**src/rtl/cr_bin2gray_cntr_if.sv**
```systemverilog
// Control and result bundle for the binary/Gray up-down counter.
// The master drives count/load controls; the slave returns binary, Gray and wrap.
interface cr_bin2gray_cntr_if #(
  parameter int unsigned pWidth = 4
);
  logic              en;
  logic              dn;
  logic              ld;
  logic [pWidth-1:0] d;
  logic [pWidth-1:0] b;
  logic [pWidth-1:0] g;
  logic              wrap;

  modport master (
    output en, dn, ld, d,
    input  b, g, wrap
  );

  modport slave (
    input  en, dn, ld, d,
    output b, g, wrap
  );
endinterface

```
**src/rtl/cr_bin2gray_cntr.sv**
```systemverilog
// Registered binary/Gray up-down counter with synchronous load.
// Binary and Gray are both flopped from the same next value so every Gray bit is a clean flop output.
module cr_bin2gray_cntr #(
  parameter int unsigned        pWidth    = 4,
  parameter logic [pWidth-1:0]  pResetVal = '0
) (
  input  logic                i_clk,
  input  logic                i_rst,
  cr_bin2gray_cntr_if.slave   bus
);

  localparam logic [pWidth-1:0] ONE      = pWidth'(1);
  localparam logic [pWidth-1:0] RST_GRAY = pResetVal ^ (pResetVal >> 1);

  logic [pWidth-1:0] r_b;
  logic [pWidth-1:0] r_g;
  logic              r_wrap;

  logic [pWidth-1:0] w_b_inc;
  logic [pWidth-1:0] w_b_dec;
  logic [pWidth-1:0] w_b_next;
  logic [pWidth-1:0] w_g_next;
  logic              w_wrap_next;

  assign w_b_inc = r_b + ONE;
  assign w_b_dec = r_b - ONE;

  // Load beats count; direction only matters when enabled.
  always_comb begin
    w_b_next    = r_b;
    w_wrap_next = 1'b0;
    if (bus.ld) begin
      w_b_next = bus.d;
    end else if (bus.en) begin
      if (bus.dn) begin
        w_b_next    = w_b_dec;
        w_wrap_next = (r_b == '0);
      end else begin
        w_b_next    = w_b_inc;
        w_wrap_next = (&r_b);
      end
    end
  end

  assign w_g_next = w_b_next ^ (w_b_next >> 1);

  always_ff @(posedge i_clk) begin
    if (i_rst) begin
      r_b    <= pResetVal;
      r_g    <= RST_GRAY;
      r_wrap <= 1'b0;
    end else begin
      r_b    <= w_b_next;
      r_g    <= w_g_next;
      r_wrap <= w_wrap_next;
    end
  end

  assign bus.b    = r_b;
  assign bus.g    = r_g;
  assign bus.wrap = r_wrap;

endmodule

```
**src/flat_wrapper.sv**
```systemverilog
// flat-port wrapper written by rule: the top's interface ports become plain ports
module cr_bin2gray_cntr_flat 
#(
  parameter int unsigned        pWidth    = 4,
  parameter logic [pWidth-1:0]  pResetVal = '0
)
  (i_clk, i_rst, bus_en, bus_dn, bus_ld, bus_d, bus_b, bus_g, bus_wrap);
  cr_bin2gray_cntr_if #(.pWidth(pWidth)) bus_i ();
  input  logic i_clk;
  input  logic i_rst;
  input wire logic [$bits(bus_i.en)-1:0] bus_en;
  input wire logic [$bits(bus_i.dn)-1:0] bus_dn;
  input wire logic [$bits(bus_i.ld)-1:0] bus_ld;
  input wire logic [$bits(bus_i.d)-1:0] bus_d;
  output wire logic [$bits(bus_i.b)-1:0] bus_b;
  output wire logic [$bits(bus_i.g)-1:0] bus_g;
  output wire logic [$bits(bus_i.wrap)-1:0] bus_wrap;
  assign bus_i.en = bus_en;
  assign bus_i.dn = bus_dn;
  assign bus_i.ld = bus_ld;
  assign bus_i.d = bus_d;
  assign bus_b = bus_i.b;
  assign bus_g = bus_i.g;
  assign bus_wrap = bus_i.wrap;
  cr_bin2gray_cntr #(.pWidth(pWidth), .pResetVal(pResetVal)) u_core (.i_clk(i_clk), .i_rst(i_rst), .bus(bus_i));
endmodule
```
**config.mk**
```make
export PLATFORM = ihp-sg13g2
export DESIGN_NAME = cr_bin2gray_cntr_flat
export DESIGN_NICKNAME = d
export VERILOG_FILES = /design/src/rtl/cr_bin2gray_cntr_if.sv /design/src/rtl/cr_bin2gray_cntr.sv /design/src/flat_wrapper.sv
export SDC_FILE = /design/constraint.sdc
export NUM_CORES = 1
export LEC_CHECK = 0
export BUFFER_PORTS_ARGS = -buffer_cell sg13g2_buf_2
export CAP_MARGIN = 20
export CORE_AREA = 20 20 83 86
export DETAILED_ROUTE_END_ITERATION = 7
export DIE_AREA = 0 0 103 106
export GPL_ROUTABILITY_DRIVEN = 0
export HOLD_SLACK_MARGIN = 0.1
export PLACE_DENSITY_LB_ADDON = 0.1
export SLEW_MARGIN = 20
export SYNTH_ARGS = -nofsm -noshare
export SYNTH_HDL_FRONTEND = slang
export SYNTH_SLANG_ARGS = --single-unit
export TNS_END_PERCENT = 100
```
**constraint.sdc**
```tcl
create_clock -name i_clk -period 1.9 [get_ports i_clk]
set_input_delay 0.475 -clock i_clk [delete_from_list [all_inputs] [get_ports i_clk]]
set_output_delay 0.475 -clock i_clk [all_outputs]
set_load 0.02 [all_outputs]
```
* Word level (Yosys, flattened, before mapping) *
Index checks and enable logic that the tools add are counted.

operators by class
  add/sub/neg operators = 2
  mux-type cells = 4
  bitwise gates (word level) = 2
  reductions and logical operators = 3

operators by type and width
  cell                 number
  $mux 4               3
  $add 4x1->4 const B  1
  $logic_not 4->1      1
  $reduce_and 4->1     1
  $sub 4x1->4 const B  1
  $xor 4x3->4          1
  $reduce_or 3->1      1
  $mux 1               1
  $not 1->1            1

word-level totals
  flip-flop bits (word level) = 9
  input bits = 9
  output and inout bits = 9
  logic and storage cells = 14

* Longest topological paths before layout *
Gate-level depths: netlist (run 1).

  word-level depth = 5
  depth in mapped cells = 6
  mapped depth without buffers = 5

* Worst setup path after synthesis (run 1) *
No wires, ideal clock.

  kind = input -> register
  from = in bus_dn
  to = reg u_core.r_g[2], in the netlist u_core.bus.g[2]
  library setup time = 0.126 ns
  arrival = 1.057 ns
  required time = 1.774 ns
  setup slack = 0.717 ns
  stages on the path = 5
  path buffers = 0
  cells stage by stage = nor2b_2 -> a22oi_1 -> nand3b_1 -> a221oi_1 -> nor4_2

between the ends
  longest elaborated chain between the ends = 4

ends and longest elaborated chain
  element                 line                    source
  start: declaration      flat_wrapper.sv:12      input wire logic [$bits(bus_i.dn)-1:0] bus_dn;
  $mux 4                  cr_bin2gray_cntr.sv:35  if (bus.dn) begin
  $mux 4                  cr_bin2gray_cntr.sv:34  end else if (bus.en) begin
  $mux 4                  cr_bin2gray_cntr.sv:32  if (bus.ld) begin
  $xor 4x3->4             cr_bin2gray_cntr.sv:45  assign w_g_next = w_b_next ^ (w_b_next >> 1);
  end signal: assignment  cr_bin2gray_cntr.sv:54  r_g <= w_g_next;
  end: declaration        cr_bin2gray_cntr.sv:16  logic [pWidth-1:0] r_g;

Every way passes these cells.
A chain may end at the register's enable or synchronous reset.

* Worst setup path after layout (run 1) *
Same ends and word-level chain as after synthesis.

==> results of run 1 <==
## power breakdown
| group | switching (W) | total [W] | internal (W) |
|---|---|---|---|
| Clock | 0.0000355 | 0.0000669 | 0.0000312 |
| Sequential | 0.00000677 | 0.000251 | 0.000244 |
| Combinational | 0.0000384 | 0.0000732 | 0.0000348 |
| Total | 0.0000806 | 0.000391 | 0.000310 |
## registers in the layout, indices dropped and copies added (netlist names)
register / count
u_core.bus.g: 4
u_core.bus.b: 3
u_core.bus.wrap: 1
## metal layers
metal | up-vias | global-route usage (%) | routed length (microns)
Metal2 | 152 | 6.299 | 1037
Metal4 | 0 | 0 | 18
Metal5 | - | 0 | 0
Metal3 | 2 | 3.983 | 698
Metal1 | 246 | - | -
## worst paths after layout
| path | cells past startpoint | from | slack, ps | to |
|---|---|---|---|---|
| worst min register to register | 2 | u_core.bus.g[3]$_SDFF_PP0_ | 340 | u_core.bus.wrap$_SDFF_PP0_ |
| worst max-delay path | 6 | bus_dn | 710 | u_core.bus.g[2]$_SDFF_PP0_ |
| worst min-delay path | 2 | u_core.bus.g[3]$_SDFF_PP0_ | 340 | u_core.bus.wrap$_SDFF_PP0_ |
| worst max register to register | 5 | u_core.bus.b[0]$_SDFF_PP0_ | 840 | u_core.bus.g[1]$_SDFF_PP0_ |
## critical path: stages
cell	delay (ps)
buf_2	70
nor2b_2	130
a22oi_1	100
nand3b_1	170
a221oi_1	210
nor4_2	80
## cell families (layout without fill, tap and decap cells)
kind of cell	count (synthesis)	in the layout
buffers and inverters	5	24
AND/OR/NAND/NOR	28	28
other	1	8
flip-flops	8	8
XOR/XNOR	5	5
AO/OA/AOI/OAI	10	10
multiplexers	1	1
## area by class of cell
class | count | area, sq um
multi-input cells | 44 | 473.6
fillers | 275 | 2645
repair buffers | 18 | 161.5
inverters | 3 | 16.33
tie cells | 8 | 58.06
flip-flops and latches | 8 | 391.9
clock buffers | 3 | 27.22
## cells in the final DEF (no fill, tap or decap), types with 2 or more instances in the layout
| cell | synthesis | final |
|---|---|---|
| a21o_1 | 2 | 2 |
| a21oi_1 | 2 | 2 |
| inv_1 | 3 | 3 |
| nand2_1 | 4 | 4 |
| nand3_1 | 4 | 4 |
| dfrbpq_1 | 8 | 8 |
| xor2_1 | 3 | 3 |
| a22oi_1 | 2 | 2 |
| nor2_1 | 6 | 6 |
| buf_2 | 0 | 20 |
| tiehi | 1 | 8 |
| o21ai_1 | 2 | 2 |
| nor2b_2 | 2 | 2 |
| and2_1 | 2 | 2 |
| xnor2_1 | 2 | 2 |
| nor2b_1 | 4 | 4 |
## metrics by stage
| stage | total power (W) | instance area, sq um | hold slack, ps | worst slack (ps) | std cells |
|---|---|---|---|---|---|
| 2_1_floorplan | 0.0003020 | 961.6 | 356.1 | 716.8 | 65 |
| 3_3_place_gp | 0.0003291 | 1101 | 335.1 | 507.0 | 81 |
| 3_5_place_dp | 0.0003288 | 1101 | 335.1 | 544.4 | 81 |
| 4_1_cts | 0.0003981 | 1129 | 353.1 | 720.3 | 84 |
| 5_1_grt | 0.0004113 | 1129 | 374.0 | 629.6 | 84 |
| 6_report | 0.0003907 | 1129 | 342.2 | 712.1 | 84 |
==> metrics.txt, run 1 <==
wire per inst 20.88 microns; final net count 95; Ys Warns 1; Worst EP required roughly 1900 ps; cell accounting for the most synthesized area dfrbpq_1; post-synthesis xor/xnor area fraction 7.969%; die width 103 microns; multiplexer share of the synthesized area 1.992%; WS Path Type in -> reg; Ant. Diodes 0; Fin. Hold Viols 0; post-synthesis register bit count 8; actual slew at the worst max-slew pin 153.1 ps; worst-skew pair later-pin latency 150 ps; max cap viols 0; Clock Path Buffers 2; Final setup viols 0; total core area 3774 sq um; share of the synthesized area in the top cell type 43.03%; Relative slew margins 93.90%; max-fanout violation count 0; Syn-to-layout area delta 23.90%; share of post-route cells with drive strength above 1 29.76%; CTS Buf Count 3; largest family of logic cells by synthesized area simple AND/OR/NAND/NOR gates; worst-path maximum fanout 3; tap cell count 0; synth cell count leaders dfrbpq_1 (8), nor2_1 (6), nand2_1 (4), nand3_1 (4), nor2b_1 (4); Avg Cell Area, Syn 15.70 sq um; status complete, no violations; vias 400; Power Density around 350 nW/um^2; Lkg Pwr about 170 nW; CTS tree done; vias in the first global route 452; TNS Setup 0 ps; die area 10920 sq um; clk sinks 8; H-Tree Level Count 1; Tot GR Track Use 2.485%; cell with the most instances after synthesis dfrbpq_1; main flop type after synthesis dfrbpq_1; root buffer cell buf_2; RSZ-0062 raised after global routing false; DRT Wirelength 1754 microns; io pins 18; crit path launch type primary input; antenna-violating nets left 0; Hold-fix buffers, CTS 0; Placement Rows 16; Initial Utilization approximately a quarter; arrival time at the worst endpoint roughly 1200 ps; peak supply drop 2.557 mV; CTS resizes 0; post-CTS setup buffers 0; die height 106 microns; Seq/Total Area, Yosys 43.03%; DR vias/cell 4.762; Compound-Gate Fraction of Synth Area 12.34%; fin crit share 62.52%; post-layout util 29.90%; Mapped Area 910.8 sq um; pin count of the biggest net entering global routing 9; Syn Inst Count between 50 and 60; Synth area leaders dfrbpq_1 (43%), nor2_1 (4.8%), xor2_1 (4.8%), nand3_1 (4.0%), nor2b_1 (4.0%); initial antenna violation count 0; Hold Path Class reg -> reg; clock slew at reported path FFs ~50 ps; Yosys cell types 26; Slew Limit Fails 0; final global-route overflow total 0; first-pass GRT wire length 2786 microns; Clock Skew 3.838 ps; Fmax 0.8418 GHz; crit path time final 1188 ps; drt pass-1 iters 4; HPWL after DPL 1471 microns; Worst Setup End Kind flip-flop; initial DRC count 33; Simple-Gate Fraction of Synth Area just under 30%; Post-route DRC 0; Port-buffer cells 17
(Power assumes the default switching activity.)
==> run 2: changes to the inputs <==
Clock period 1.9 ns to 1.09 ns, I/O delays scaled along.
==> metrics.txt, run 2 (synthesized netlist as in run 1, its figures left out) <==
status complete, no violations; arrival time at the worst endpoint 1030 ps (-190 ps); final worst setup slack 99.77 ps (-612.3 ps); first-pass GRT wire length 3110 microns (+12%); final net count 104 (+9.5%); DR vias/cell 5.172 (+8.6%); worst-path maximum fanout 4 (+1); post-route design area 1198 sq um (+6.1%); antenna-violating nets left 0 (unchanged); Fin. Hold Viols 0 (unchanged); clock power share 17.4% (+0.3 points); initial DRC count 20 (-39%); Final setup viols 0 (unchanged); HP Start i_rst; WHS Path Cells 2 (unchanged); Hold Path Class in -> reg; fin crit share 90.85%; Final Non-Filler Cells 93 (+11%); Cells after DPL 89 (+9.9%); vias in the first global route 492 (+8.8%); reg2reg path depth 5 (unchanged); sw frac 21.36% (+0.72 points); Hold-fix buffers, CTS 0 (unchanged); Power Density 582.1 nW/um^2 (+68%); HPWL after DPL 1549 microns (+5.3%); Worst Setup End Kind flip-flop; max-fanout violation count 0 (unchanged); Ant. Diodes 0 (unchanged); die area 10920 sq um (unchanged); most frequent cells in the layout buf_2 (20), buf_1 (10), tiehi (8), nor2_1 (6), dfrbpq_1 (6); wire per inst 20.03 microns (-4.1%); placed cell area 1159 sq um (+5.3%); die width 103 microns (unchanged); NetSw 0.0001489 W (+85%); clk sinks 8 (unchanged); Int Pwr 0.0005480 W (+77%); vias 481 (+20%); Clock Skew 2.849 ps (-0.9891 ps); total core area 3774 sq um (unchanged); max reg flops 4 (unchanged); Critical R2R Capture u_core.bus.g[1]$_SDFF_PP0_; clock slew at reported path FFs 50 ps (about the same); drt pass-1 iters 4 (unchanged); peak supply drop 1.949 mV (-24%); initial antenna violation count 0 (unchanged); reg2reg start u_core.bus.b[0]$_SDFF_PP0_; CTS Buf Count 3 (unchanged); io pins 18 (unchanged); Lkg Pwr 163.0 nW (-1.7%); die height 106 microns (unchanged); Post-route DRC 0 (unchanged); Clock Path Buffers 2 (unchanged); crit path launch type flip-flop; root buffer cell buf_2; Initial Utilization 24.13% (unchanged); worst slack, placed -51.15 ps (-595.5 ps); max cap viols 0 (unchanged); Syn-to-layout area delta 31.47%; Port-buffer cells 17 (unchanged); actual slew at the worst max-slew pin 155.4 ps (+2.328 ps); Worst EP required 1130 ps (-810 ps); CP Launch Point u_core.bus.b[0]$_SDFF_PP0_; post-layout util 31.73% (+1.8 points); tap cell count 0 (unchanged); commonest non-fill, non-tap cell in the layout buf_2; Hold Path End u_core.bus.b[0]$_SDFF_PP0_; DRT Wirelength 1863 microns (+6.2%); TNS Setup 0 ps (unchanged); Slew Limit Fails 0 (unchanged); final global-route overflow total 0 (unchanged); Gate power share 20.0% (+1.3 points); Tot GR Track Use 2.755% (+0.27 points); Relative slew margins 93.80% (about the same); WS Path Type reg -> reg; share of post-route cells with drive strength above 1 29.03% (-0.73 points); pin count of the biggest net entering global routing 9 (unchanged); R2R setup slack 100 ps (-740 ps); RSZ-0062 raised after global routing false; CTS tree done; crit path time final a little under 1000 ps; worst-skew pair later-pin latency 150 ps (about the same); Placement Rows 16 (unchanged); Fmax between 1 and 1.5 GHz; sequential share of power 62.7% (-1.5 points); H-Tree Level Count 1 (unchanged)
run 2: cell types whose count changed in the layout (fill, tap and decap cells not counted), sizes merged:
cell / change
buf: +9
run 2: cell type report:
type	instances	area [sq um]
fill	271	2576
timing repair buffer	27	226.8
tie	8	58.06
sequential	8	395.5
clock buffer	3	27.22
multi-input combinational	44	473.6
inverter	3	16.33
run 2: metrics by stage:
step	hold slack, ps	power, W
after CTS	291.2	0.0007073
after global routing	288.4	0.0007417
after detailed placement	331.4	0.0005812
after floorplan	325.2	0.0005263
after global placement	337.2	0.0005826
final	293.9	0.0006970
run 2: worst max path at each step:
stage | cells past startpoint | slack (ps) | end
after detailed placement | 6 | -50 | u_core.bus.g[2]$_SDFF_PP0_
after floorplan | 5 | 60 | u_core.bus.g[1]$_SDFF_PP0_
after global placement | 6 | -80 | u_core.bus.g[2]$_SDFF_PP0_
after CTS | 5 | 50 | u_core.bus.g[2]$_SDFF_PP0_
final | 5 | 100 | u_core.bus.g[1]$_SDFF_PP0_
after global routing | 5 | 5 | u_core.bus.g[2]$_SDFF_PP0_
run 2: power groups by stage:
| stage | Sequential [W] | Combinational [W] | Clock (W) |
|---|---|---|---|
| floorplan | 0.000455 | 0.0000716 | 0 |
| global placement | 0.000442 | 0.000141 | 0 |
| detailed placement | 0.000442 | 0.000139 | 0 |
| CTS | 0.000435 | 0.000140 | 0.000132 |
| global route | 0.000438 | 0.000157 | 0.000147 |
| finish | 0.000437 | 0.000139 | 0.000121 |
run 2: layer usage:
metal / global-route usage [%] / vias up / part of all wire, % / wire length [microns]
Metal1: - / 266 / - / -
Metal2: 7.678 / 201 / 56 / 1052
Metal3: 3.917 / 12 / 41 / 767
Metal4: 0 / 2 / 2.1 / 39
Metal5: 0 / - / 0.16 / 3
run 2: worst max-delay path: stages, from the launching register on:
cell and delay [ps]:
dfrbpq_2 210, nor2b_2 130, a22oi_1 120, xor2_1 140
a21oi_2 110, mux2_1 160
run 2: repair_timing:
item / in CTS / in global routing
setup endpoints to repair: 0 / 2
resized for setup: 0 / 2
setup buffers: 0 / 1
==> run 3: changes to the inputs <==
--- a/config.mk
+++ b/config.mk
@@ -15,2 +15,3 @@
 export PLACE_DENSITY_LB_ADDON = 0.1
+export SKIP_CTS_REPAIR_TIMING = 1
 export SLEW_MARGIN = 20
--- a/constraint.sdc
+++ b/constraint.sdc
@@ -3,2 +3,2 @@
 set_output_delay 0.2725 -clock i_clk [all_outputs]
-set_load 0.02 [all_outputs]
+set_load 0.1 [all_outputs]
==> metrics.txt, run 3 (synthesized netlist as in run 1, its figures left out) <==
sequential share of power 55.7% (-7.0 points); Clock Skew 9.264 ps (+6.415 ps); Relative slew margins 91.39% (-2.4 points); share of post-route cells with drive strength above 1 30.11% (+1.1 points); Lkg Pwr 163.5 nW (+0.29%); clk sinks 8 (unchanged); WS Path Type reg -> reg; status complete, no violations; Worst path max stage delay 220 ps (about the same); vias in the first global route 501 (+1.8%); Placement Rows 16 (unchanged); DRT Wirelength 1862 microns (about the same); final net count 103 (-0.96%); placed cell area 1136 sq um (-2.0%); die height 106 microns (unchanged); Clock Path Buffers 2 (unchanged); max reg flops 4 (unchanged); sw frac 29.04% (+7.7 points); Int Pwr 0.0005589 W (+2.0%); Post-route DRC 0 (unchanged); crit path time final 1011 ps (+21.05 ps); worst-path maximum fanout 5 (+1); Fmax 0.9888 GHz (-2.1%); WP buf/inv 0 (unchanged); Syn-to-layout area delta 31.67%; critical path's top delay family compound AO/OA/AOI/OAI gates; die area 10920 sq um (unchanged); Worst EP required 1130 ps (about the same); drt pass-1 iters 2 (-2); pin count of the biggest net entering global routing 9 (unchanged); Hold Path Class in -> reg; initial DRC count 14 (-30%); busiest grt layer Metal2; initial antenna violation count 0 (unchanged); routing usage on Metal2 6.621% (-1.1 points); max cap viols 0 (unchanged); TNS Setup 0 ps (unchanged); RSZ-0062 raised after global routing false; NetSw 0.0002288 W (+54%); Worst Setup End Kind flip-flop; first-pass GRT wire length 2995 microns (-3.7%); Final Non-Filler Cells 93 (unchanged); Ant. Diodes 0 (unchanged); Fin. Hold Viols 0 (unchanged); root buffer cell buf_2; Initial Utilization 24.13% (unchanged); clock power share 17.2% (-0.2 points); H-Tree Level Count 1 (unchanged); Metal3 Track Usage GR 4.444% (+0.53 points); clock slew at reported path FFs 60 ps (about the same); commonest non-fill, non-tap cell in the layout buf_2; CP max-delay cell dfrbpq_2; arrival time at the worst endpoint 1050 ps (+20 ps); wire per inst 20.02 microns (about the same); CTS tree done; io pins 18 (unchanged); final global-route overflow total 0 (unchanged); total core area 3774 sq um (unchanged); Slew Limit Fails 0 (unchanged); post-route design area 1199 sq um (+0.15%); Gate power share 27.1% (+7.1 points); worst-skew pair later-pin latency 160 ps (about the same); crit-path cells nor2b_2 -> a22oi_1 -> xor2_1 -> a21oi_2 -> mux2_1; Metal4 Use GR 0% (unchanged); crit path launch type flip-flop; tap cell count 0 (unchanged); actual slew at the worst max-slew pin 216.0 ps (+60.58 ps); fin crit share 92.78% (+1.9 points); most frequent cells in the layout buf_2 (20), buf_1 (10), tiehi (8), nor2_1 (6), dfrbpq_1 (5); max-fanout violation count 0 (unchanged); CTS Buf Count 3 (unchanged); Cells after DPL 85 (-4.5%); Final setup viols 0 (unchanged); Tot GR Track Use 2.688% (-0.067 points); peak supply drop 1.598 mV (-18%); die width 103 microns (unchanged); vias 445 (-7.5%); DR vias/cell 4.785 (-7.5%); HPWL after DPL 1514 microns (-2.3%); Port-buffer cells 17 (unchanged); total power 0.0007879 W (+13%); antenna-violating nets left 0 (unchanged); Power Density 656.9 nW/um^2 (+13%)
## run 3: final timing paths
kind                              startpoint                    endpoint  slack [ps]  depth (start not counted)
setup / recovery  u_core.bus.b[0]$_SDFF_PP0_  u_core.bus.g[1]$_SDFF_PP0_          80                          5
hold / removal                      bus_d[3]  u_core.bus.g[3]$_SDFF_PP0_         300                          3
setup reg to reg  u_core.bus.b[0]$_SDFF_PP0_  u_core.bus.g[1]$_SDFF_PP0_          80                          5
hold reg to reg   u_core.bus.g[3]$_SDFF_PP0_  u_core.bus.wrap$_SDFF_PP0_         340                          2
## run 3: worst register-to-register path, delay by kind of cell (launching register included)
kind | cells | stage delay, ps
AOI/OAI and AO/OA | 2 | 240
DFF | 1 | 220
muxes | 1 | 160
xor gates and xnor gates | 1 | 150
and+or+nand+nor | 1 | 140
## run 3: cell type report
cell class                      instances  area, sq um
Fill cell                             268         2575
Multi-Input combinational cell         44        473.6
Sequential cell                         8        397.4
Timing Repair Buffer                   26        219.5
Tie cell                                8        58.06
Clock buffer                            4        34.47
Inverter                                3        16.33
## run 3: through the flow
stage	util [%]	hold slack, ps	setup slack [ps]
final	31.78	295.2	78.72
after global routing	31.78	286.7	9.911
after CTS	31.01	289.1	51.02
after detailed placement	30.10	332.8	-71.86
after global placement	30.10	332.4	-81.82
after floorplan	-	325.2	-37.70
## run 3: power by group through the flow
stage	Combinational [W]	Clock, W	Sequential [W]
after floorplan	0.0000791	0	0.000528
after global placement	0.000212	0	0.000446
after detailed placement	0.000211	0	0.000446
after CTS	0.000212	0.000146	0.000439
after global routing	0.000229	0.000161	0.000440
final	0.000214	0.000135	0.000439
## run 3: layer usage
| metal | wire length, microns | vias to the layer above |
|---|---|---|
| Metal3 | 856 | 2 |
| Metal1 | - | 262 |
| Metal4 | 7 | 0 |
| Metal5 | 0 | - |
| Metal2 | 998 | 181 |
